## src/rtl/counter_pkg.sv

```systemverilog
// counter_pkg: shared definitions for the counter command controller.
//   - default debounce / auto-repeat timing
//   - repeat FSM state encoding
//   - command pulse bundle and button index map
//   - cw(): counter width helper (never returns 0)
package counter_pkg;

  localparam int DEB_CYCLES_DEF   = 16;
  localparam int REPEAT_DELAY_DEF = 64;
  localparam int REPEAT_RATE_DEF  = 8;

  // Bit positions inside the packed button vectors.
  localparam int B_LOAD = 0;
  localparam int B_UP   = 1;
  localparam int B_DN   = 2;

  typedef enum logic [1:0] {
    ST_IDLE      = 2'd0,
    ST_HOLD_WAIT = 2'd1,
    ST_REPEAT    = 2'd2
  } rpt_state_e;

  typedef struct packed {
    logic load;
    logic down;
    logic up;
  } cmd_t;

  // Width able to hold 0..n-1; at least one bit.
  function automatic int cw(input int n);
    return (n > 1) ? $clog2(n) : 1;
  endfunction

endpackage

```

## src/rtl/btn_debounce.sv

```systemverilog
// btn_debounce: 2-flop synchronizer followed by a stable-level debouncer.
//   clk   : clock
//   rst   : async active-high reset
//   btn   : raw asynchronous button
//   level : debounced level; follows the synchronized input once it has
//           disagreed with the current level for DEB_CYCLES consecutive edges
module btn_debounce
  import counter_pkg::*;
#(
  parameter int DEB_CYCLES = DEB_CYCLES_DEF
) (
  input  logic clk,
  input  logic rst,
  input  logic btn,
  output logic level
);

  localparam int CW = cw(DEB_CYCLES);

  logic          s1, s2;
  logic [CW-1:0] cnt;

  always_ff @(posedge clk or posedge rst) begin
    if (rst) begin
      s1 <= 1'b0;
      s2 <= 1'b0;
    end else begin
      s1 <= btn;
      s2 <= s1;
    end
  end

  // Any sample agreeing with the current level restarts the count, so a
  // glitch shorter than DEB_CYCLES never reaches the flip point.
  always_ff @(posedge clk or posedge rst) begin
    if (rst) begin
      cnt   <= '0;
      level <= 1'b0;
    end else if (s2 == level) begin
      cnt <= '0;
    end else if (cnt == CW'(DEB_CYCLES - 1)) begin
      level <= s2;
      cnt   <= '0;
    end else begin
      cnt <= cnt + CW'(1);
    end
  end

endmodule

```

## src/rtl/counter_cmd_ctrl.sv

```systemverilog
// counter_cmd_ctrl: turns three bouncing push-buttons into single-cycle
// LOAD / UP / DOWN command pulses for a 5-bit counter, with hold-to-repeat
// on UP/DOWN.
//   CLK, RST             : clock, async active-high reset
//   BTN_LOAD/UP/DOWN     : raw buttons, high = pressed
//   SW[4:0]              : raw load-value switches
//   FLAG_High / FLAG_LOW : counter is at 31 / at 0 (blocks UP / DOWN pulses)
//   LOAD, UP, DOWN       : registered one-hot command pulses
//   IN[4:0]              : load value, updated together with LOAD
module counter_cmd_ctrl
  import counter_pkg::*;
#(
  parameter int DEB_CYCLES   = DEB_CYCLES_DEF,
  parameter int REPEAT_DELAY = REPEAT_DELAY_DEF,
  parameter int REPEAT_RATE  = REPEAT_RATE_DEF
) (
  input  logic       CLK,
  input  logic       RST,
  input  logic       BTN_LOAD,
  input  logic       BTN_UP,
  input  logic       BTN_DOWN,
  input  logic [4:0] SW,
  input  logic       FLAG_High,
  input  logic       FLAG_LOW,
  output logic       LOAD,
  output logic       UP,
  output logic       DOWN,
  output logic [4:0] IN
);

  localparam int WW = cw(REPEAT_DELAY);
  localparam int RW = cw(REPEAT_RATE);

  logic [2:0]    btn_raw, deb_lvl, deb_q, deb_rise;
  logic [4:0]    sw_s1, sw_s2;
  rpt_state_e    state, state_nxt;
  logic          dir_dn, dir_dn_nxt;   // latched direction, 1 = DOWN
  logic [WW-1:0] wait_tmr;
  logic [RW-1:0] rate_tmr;
  logic          held, wait_done, rate_done, fire, blocked;
  cmd_t          cmd_nxt;

  assign btn_raw = {BTN_DOWN, BTN_UP, BTN_LOAD};

  for (genvar i = 0; i < 3; i++) begin : g_deb
    btn_debounce #(.DEB_CYCLES(DEB_CYCLES)) u_deb (
      .clk  (CLK),
      .rst  (RST),
      .btn  (btn_raw[i]),
      .level(deb_lvl[i])
    );
  end

  always_ff @(posedge CLK or posedge RST) begin
    if (RST) begin
      deb_q <= '0;
      sw_s1 <= '0;
      sw_s2 <= '0;
    end else begin
      deb_q <= deb_lvl;
      sw_s1 <= SW;
      sw_s2 <= sw_s1;
    end
  end

  // Rise strobes: one cycle, the cycle after the debounced level goes high.
  assign deb_rise  = deb_lvl & ~deb_q;
  assign held      = dir_dn ? deb_lvl[B_DN] : deb_lvl[B_UP];
  assign wait_done = (wait_tmr == WW'(REPEAT_DELAY - 1));
  assign rate_done = (rate_tmr == RW'(REPEAT_RATE - 1));

  // State register
  always_ff @(posedge CLK or posedge RST) begin
    if (RST) begin
      state  <= ST_IDLE;
      dir_dn <= 1'b0;
    end else begin
      state  <= state_nxt;
      dir_dn <= dir_dn_nxt;
    end
  end

  // Next state. LOAD wins over everything; DOWN beats UP when both rise in
  // IDLE. Outside IDLE every UP/DOWN rise is dropped.
  always_comb begin
    state_nxt  = state;
    dir_dn_nxt = dir_dn;
    if (deb_rise[B_LOAD]) begin
      state_nxt = ST_IDLE;
    end else begin
      case (state)
        ST_IDLE: begin
          if (deb_rise[B_DN]) begin
            state_nxt  = ST_HOLD_WAIT;
            dir_dn_nxt = 1'b1;
          end else if (deb_rise[B_UP]) begin
            state_nxt  = ST_HOLD_WAIT;
            dir_dn_nxt = 1'b0;
          end
        end
        ST_HOLD_WAIT: begin
          if (!held)          state_nxt = ST_IDLE;
          else if (wait_done) state_nxt = ST_REPEAT;
        end
        ST_REPEAT: begin
          if (!held) state_nxt = ST_IDLE;
        end
        default: state_nxt = ST_IDLE;
      endcase
    end
  end

  // Outputs. The flags only mask the pulse; sequencing is unaffected so a
  // cleared flag picks up on the next repeat slot.
  always_comb begin
    cmd_nxt = '0;
    fire    = 1'b0;
    if (deb_rise[B_LOAD]) begin
      cmd_nxt.load = 1'b1;
    end else begin
      case (state)
        ST_IDLE:      fire = deb_rise[B_DN] | deb_rise[B_UP];
        ST_HOLD_WAIT: fire = held & wait_done;
        ST_REPEAT:    fire = held & rate_done;
        default:      fire = 1'b0;
      endcase
    end
    blocked = dir_dn_nxt ? FLAG_LOW : FLAG_High;
    if (fire && !blocked) begin
      cmd_nxt.down = dir_dn_nxt;
      cmd_nxt.up   = ~dir_dn_nxt;
    end
  end

  // Each timer only counts while its state persists and is cleared on every
  // entry or slot, so it never exceeds its terminal value.
  always_ff @(posedge CLK or posedge RST) begin
    if (RST) begin
      wait_tmr <= '0;
      rate_tmr <= '0;
    end else begin
      wait_tmr <= (state == ST_HOLD_WAIT && state_nxt == ST_HOLD_WAIT)
                  ? wait_tmr + WW'(1) : '0;
      rate_tmr <= (state == ST_REPEAT && state_nxt == ST_REPEAT && !rate_done)
                  ? rate_tmr + RW'(1) : '0;
    end
  end

  always_ff @(posedge CLK or posedge RST) begin
    if (RST) begin
      LOAD <= 1'b0;
      UP   <= 1'b0;
      DOWN <= 1'b0;
      IN   <= '0;
    end else begin
      LOAD <= cmd_nxt.load;
      UP   <= cmd_nxt.up;
      DOWN <= cmd_nxt.down;
      if (cmd_nxt.load) IN <= sw_s2;
    end
  end

endmodule

```

## config.mk

```make
export PLATFORM = asap7
export DESIGN_NAME = counter_cmd_ctrl
export DESIGN_NICKNAME = d
export VERILOG_FILES = /design/src/rtl/counter_pkg.sv /design/src/rtl/btn_debounce.sv /design/src/rtl/counter_cmd_ctrl.sv
export SDC_FILE = /design/constraint.sdc
export NUM_CORES = 1
export LEC_CHECK = 0
export BUFFER_PORTS_ARGS = -buffer_cell BUFx4_ASAP7_75t_R
export CAP_MARGIN = 0
export CORE_ASPECT_RATIO = 0.5
export CORE_MARGIN = 0.75
export CORE_UTILIZATION = 28
export CORNER = TC
export DETAILED_ROUTE_END_ITERATION = 12
export GPL_TIMING_DRIVEN = 0
export PLACE_DENSITY_LB_ADDON = 0.2
export REMOVE_ABC_BUFFERS = 1
export SLEW_MARGIN = 30
export SYNTH_ARGS = -nofsm -noshare
export SYNTH_HDL_FRONTEND = slang
export SYNTH_SLANG_ARGS = --single-unit
export TNS_END_PERCENT = 100
```

## constraint.sdc

```tcl
# times in ps, capacitances in fF
create_clock -name CLK -period 690 [get_ports CLK]
set_input_delay 0 -clock CLK [delete_from_list [all_inputs] [get_ports CLK]]
set_output_delay 0 -clock CLK [all_outputs]
set_load 1 [all_outputs]
```

==> run metrics, run 1 <==
CP Capture Type flip-flop; number of stages on the worst setup path 5; Total GRT Usage 4.030%; layout cell share with drive strength beyond 1 38.33%; CTS tree done; peak per-stage delay on the critical path 80 ps; routed wl M3 214 µm; CP required approximately 730 ps; peak supply drop about 0.0011 V; # rows 27; CP bufs+invs 0; power share of the clock group 38.4%; Clock transition at path regs 31 ps; H-tree depth 2; CTS root buffer BUFx4; fin util a little under two fifths; IO Pins 20; unrepaired setup endpoints after global routing no; Max Cap Viol 0; Routed Wire Length 428 µm; DRT M2 WL 175 µm; Final Hold Viols 0; DR WL/cell 1.209 µm; GPL Wtd Cong 0.5186; Seq/Total Area, Yosys 66.04%; Crit path max-delay family simple AND/OR/NAND/NOR gates; Sw Share 30.63%; crit path cell chain OR5x1 -> OR4x1 -> NAND2x1 -> AO21x1 -> AND4x2; Congestion Overflow GR 0; full die area ~150 µm²; Resized cells post-CTS 0; Int Power between 0.09 and 0.1 mW; Vias/cell 5.243; reg-to-reg endpoint DOWN; ANT nets after route 0; min-delay worst type in2async; Tcrit/Tclk final 41.20%; YS warnings 1; XOR/XNOR share of the synthesized area 4.139%; Fin Setup TNS 0 ps; status complete, no violations; fmax 3518 MHz; Final min period 284.3 ps; crit path DAT 328 ps; Worst setup SP type flip-flop; placed inst area ~37 µm²; Tot Pwr 0.1321 mW; clk_skew 3.955 ps; Seq pwr share 48.9%; Synth Register Bits 54; critical path class reg2reg; Simple-Gate Fraction of Synth Area 17.92%; pin count of the biggest net entering global routing 23; maximum clock insertion buffer count 2; Slew Viols, Final 0; DP HPWL 297.1 µm; Remaining DRCs 0; fin area roughly 41 µm²; register area between 20 and 25 µm²; worst r2r src wait_tmr[0]; footprint of the multi-input gates 9.040 µm²; Static Leak 28.12 nW; Cells after Synth approximately 180; drt pass-1 iters 2; synthesized area per cell 0.1741 µm²; nets@finish 311; Synth cell types 19; Reg2Reg Setup Slack 406 ps; Compound-Gate Fraction of Synth Area slightly above 7%; Die Y ~8.9 µm; clock sinks 54; ANT cells 0; Placeable Area 108.3 µm²; Critical Path Slowest Stage Cell DFFASRHQNx1; net load switching power approximately 0.040 mW; P&R area growth vs syn 32.74%; Adder-Cell Fraction of Synth Area 0%; Starting Density 28.63%; logic gate share of total power approximately 13%; clock latency on the worst-skew pair 60 ps; Worst Max-Slew Pin Slew ~93 ps; via count between 1500 and 2000; Num CTS Buffers 5; R2R cell count 5; die width 16.38 µm; Netlist Area Pre-Place 31.00 µm²; initial detailed-routing violation count 26; via count of the first global-routing pass 1843; I/O Buffers 19; first-pass GRT wire length 750 µm; FILL cells approximately 520; final setup vio count 0; P per Cell Area around 3200 nW/µm²; M4 routed WL 24 µm; relative slew slack 70.78%; worst-path fanout max 5; largest family of logic cells by synthesized area simple AND/OR/NAND/NOR gates; commonest cells after routing, fill and taps aside DFFASRHQNx1 (54), TIEHIx1 (54), BUFx2 (41), INVx1 (29), BUFx4 (24)
## how the worst max path moves through the flow
stage,start,end,slack [ps]
final,wait_tmr[0],DOWN,406
after global routing,wait_tmr[0],UP,399
after CTS,wait_tmr[0],DOWN,405
after detailed placement,wait_tmr[0],DOWN,409
after global placement,wait_tmr[0],DOWN,408
after floorplan,wait_tmr[0],DOWN,420
## area by class of cell
type	count	area share [%]
tap	54	3.827
tie	54	5.741
clock inverter	2	0.4961
timing repair buffer	62	13.18
inverter	31	3.366
sequential	54	49.75
multi-input combinational	91	21.97
clock buffer	6	1.665
## power groups by stage
stage | registers, mW | logic [mW] | clock network [mW]
floorplan | 0.0664 | 0.00889 | 0
global route | 0.0647 | 0.0180 | 0.0550
finish | 0.0646 | 0.0168 | 0.0507
detailed placement | 0.0666 | 0.0130 | 0
CTS | 0.0646 | 0.0169 | 0.0525
global placement | 0.0666 | 0.0120 | 0
## synth_stat cells, drive strengths merged
master | n | area (µm²)
AND3 | 12 | 1.050
OR2 | 5 | 0.4374
AND2 | 14 | 1.225
OR3 | 6 | 0.5249
OR4 | 1 | 0.1021
OAI21 | 5 | 0.5832
AND4 | 4 | 0.4374
OR5 | 1 | 0.1166
AO21 | 2 | 0.1750
INV | 31 | 1.371
TIEHI | 1 | 0.04374
DFFASRHQN | 54 | 20.47
OA21 | 13 | 1.327
OA211 | 1 | 0.1166
NAND2 | 19 | 1.662
BUF | 1 | 0.07290
XOR2 | 8 | 1.283
## cells by family (layout without fill, tap and decap cells)
logic type / Yosys count / after routing
buf+inv: 32 / 101
flops: 54 / 54
compound gates: 21 / 21
simple gates: 62 / 62
other cells: 1 / 54
xor+xnor: 8 / 8
## per-stage QoR
step                hold WS, ps  setup slack, ps  cells
CTS                      0.2518            404.9    354
floorplan                -10.38            419.9    230
finish                    1.645            405.7    354
detailed placement        12.56            408.9    305
global route              1.058            399.0    354
global placement          12.53            408.3    303
## sequential cells by signal, indices dropped and copies added (netlist names), 5 cells and up
signal / count
wait_tmr: 6
g_deb.u_deb.cnt: 12
sw_s1: 5
IN: 5
sw_s2: 5
## metal layers
layer	GRT usage (%)	part of all wire, %
M3	8.018	50
M5	1.541	3.0
M2	8.472	41
M7	0	0
M6	0	0
M4	1.683	5.6
## repair_timing
action	4_1_cts	5_1_grt
endpoints found under the hold margin	45	0
setup buffers	0	0
hold buffers	41	0
## worst reg2reg max path, delay by kind of cell (launching register included)
kind,cells,stage delay (ps)
simple gates,4,165
flops,1,80
compound gates,1,24
Power figures use the tool's default switching activity.
==> run 2, diff against run 1 <==
clock period = 290 ps   (was 690 ps; I/O delays follow)
==> run 2 against run 1 <==
- non-clock buffer count rose by 2
- clock-buffer cell count did not move
- largest cell class unchanged
- register-to-register slack got worse by 390 ps
- critical endpoint unchanged
- highest routed layer unchanged
- first-iteration DRC count rose by 12%
- fmax rose by 3.1%
- cell count rose by 0.56%
==> run metrics, run 2 (synthesized netlist as in run 1, its figures left out) <==
Resized cells post-CTS 0 (unchanged); via count of the first global-routing pass 1843 (unchanged); Vias/cell 5.247 (about the same); commonest cells after routing, fill and taps aside DFFASRHQNx1 (54), TIEHIx1 (54), BUFx2 (41), INVx1 (29), BUFx4 (24); net load switching power 0.09624 mW (+140%); Seq pwr share 48.9% (about the same); P per Cell Area 7604 nW/µm² (+140%); DR WL/cell 1.208 µm (about the same); Largest Register g_deb.u_deb.cnt; I/O Buffers 19 (unchanged); Slew Viols, Final 0 (unchanged); CP Capture Type flip-flop; fin util 38.17% (+0.16 points); Tcrit/Tclk final 95.11% (+54 points); ANT nets after route 0 (unchanged); status complete, no violations; Max Cap Viol 0 (unchanged); uppermost layer routed M5; first-pass GRT wire length 750 µm (unchanged); fin cells 356 (+0.56%); Final Hold Viols 0 (unchanged); Total GRT Usage 4.030% (unchanged); max reg flops 12 (unchanged); IO Pins 20 (unchanged); crit path DAT 319 ps (-8 ps); die width 16.38 µm (unchanged); clk_skew 4.091 ps (+0.1357 ps); Remaining DRCs 0 (unchanged); Clock transition at path regs 31 ps (about the same); logic gate share of total power 12.7% (about the same); Sw Share 30.63% (about the same); dpl ws 8.927 ps (-400.0 ps); clock latency on the worst-skew pair 60 ps (about the same); CTS tree done; relative slew slack 70.78% (unchanged); biggest regs g_deb.u_deb.cnt (12), wait_tmr (6); Final min period 275.8 ps (-8.485 ps); Int Power 0.2179 mW (+140%); critical path class reg2reg; power share of the clock group 38.4% (about the same); layout cell share with drive strength beyond 1 38.74% (+0.41 points); Worst setup SP type flip-flop; final setup vio count 0 (unchanged); Worst Max-Slew Pin Slew 93.50 ps (unchanged); peak supply drop 0.002595 V (+140%); pin count of the biggest net entering global routing 23 (unchanged); worst-path fanout max 4 (-1); via count 1868 (+0.65%); Setup WS post-layout 14.20 ps (-391.5 ps); P&R area growth vs syn 33.30%; maximum clock insertion buffer count 2 (unchanged); initial detailed-routing violation count 29 (+12%); drt pass-1 iters 2 (unchanged); Die Y 8.940 µm (unchanged); GPL Wtd Cong 0.5186 (unchanged); Static Leak 28.54 nW (+1.5%); # rows 27 (unchanged); fmax 3626 MHz (+3.1%); nets@finish 313 (+0.64%); # placed instances 305 (unchanged); Fin Setup TNS 0 ps (unchanged); CP required 334 ps (-400 ps); DRT M2 WL 175 µm (unchanged); unrepaired setup endpoints after global routing no; min-delay worst type in2async; routed wl M3 216 µm (+0.93%); H-tree depth 2 (unchanged); M4 routed WL 24 µm (unchanged); DP HPWL 297.1 µm (unchanged); Num CTS Buffers 5 (unchanged); Routed Wire Length 430 µm (+0.47%); full die area 146.4 µm² (unchanged); CTS root buffer BUFx4; ANT cells 0 (unchanged); Starting Density 28.63% (unchanged); Congestion Overflow GR 0 (unchanged); clock sinks 54 (unchanged); Placeable Area 108.3 µm² (unchanged)
-- run 2: cell count changes in the layout (fill, tap and decap cells not counted), sizes merged --
cell and delta:
BUF +2
-- run 2: final timing paths --
kind                                  start     endpoint  slack [ps]  cells after the start
max in group asynchronous               RST     deb_q[2]         250                      5
min in group CLK                   FLAG_LOW         DOWN           8                      6
worst min-delay path                    RST  wait_tmr[2]           2                      5
worst max-delay path            wait_tmr[1]         DOWN          14                      5
worst min register to register     sw_s1[0]     sw_s2[0]          45                      1
worst max register to register  wait_tmr[1]         DOWN          14                      5
-- run 2: final cells by class --
class | count | area [µm²]
Clock buffer | 6 | 0.6853
Clock inverter | 2 | 0.2041
Fill cell | 517 | 66.94
Inverter | 31 | 1.385
Multi-Input combinational cell | 91 | 9.040
Sequential cell | 54 | 20.47
Tap cell | 54 | 1.575
Tie cell | 54 | 2.362
Timing Repair Buffer | 64 | 5.599
-- run 2: repair_timing --
action | 4_1_cts | 5_1_grt
setup buffers | 0 | 2
hold endpoints to repair | 45 | 0
endpoints found under the setup margin | 0 | 2
hold buffers | 41 | 0
-- run 2: per-layer routing --
layer / vias to the layer above / global-route usage, %
M5: 0 / 1.541
M2: 1051 / 8.472
M3: 53 / 8.018
M1: 745 / -
M4: 19 / 1.683
M6: 0 / 0
M7: - / 0
-- run 2: power by group through the flow --
stage / combinational (mW) / clock (mW) / sequential [mW]
3_3_place_gp: 0.0285 / 0 / 0.158
6_report: 0.0400 / 0.121 / 0.154
2_1_floorplan: 0.0211 / 0 / 0.158
4_1_cts: 0.0402 / 0.125 / 0.154
3_5_place_dp: 0.0310 / 0 / 0.158
5_1_grt: 0.0427 / 0.131 / 0.154
-- run 2: worst max-delay path, cell delays in order, from the launching register on --
cell and delay (ps):
DFFASRHQNx1 78, OR5x1 58, OR4x1 47, NAND2x1 17, AO21x1 24, AND4x2 36
-- run 2: stage by stage --
step           hold WS (ps)  power [mW]  instance area (µm²)
2_1_floorplan        -10.38      0.1791                33.24
3_3_place_gp          12.53      0.1869                36.76
3_5_place_dp          12.56      0.1895                37.27
4_1_cts              0.2518      0.3186                41.14
5_1_grt               1.058      0.3277                41.32
6_report              1.550      0.3142                41.32
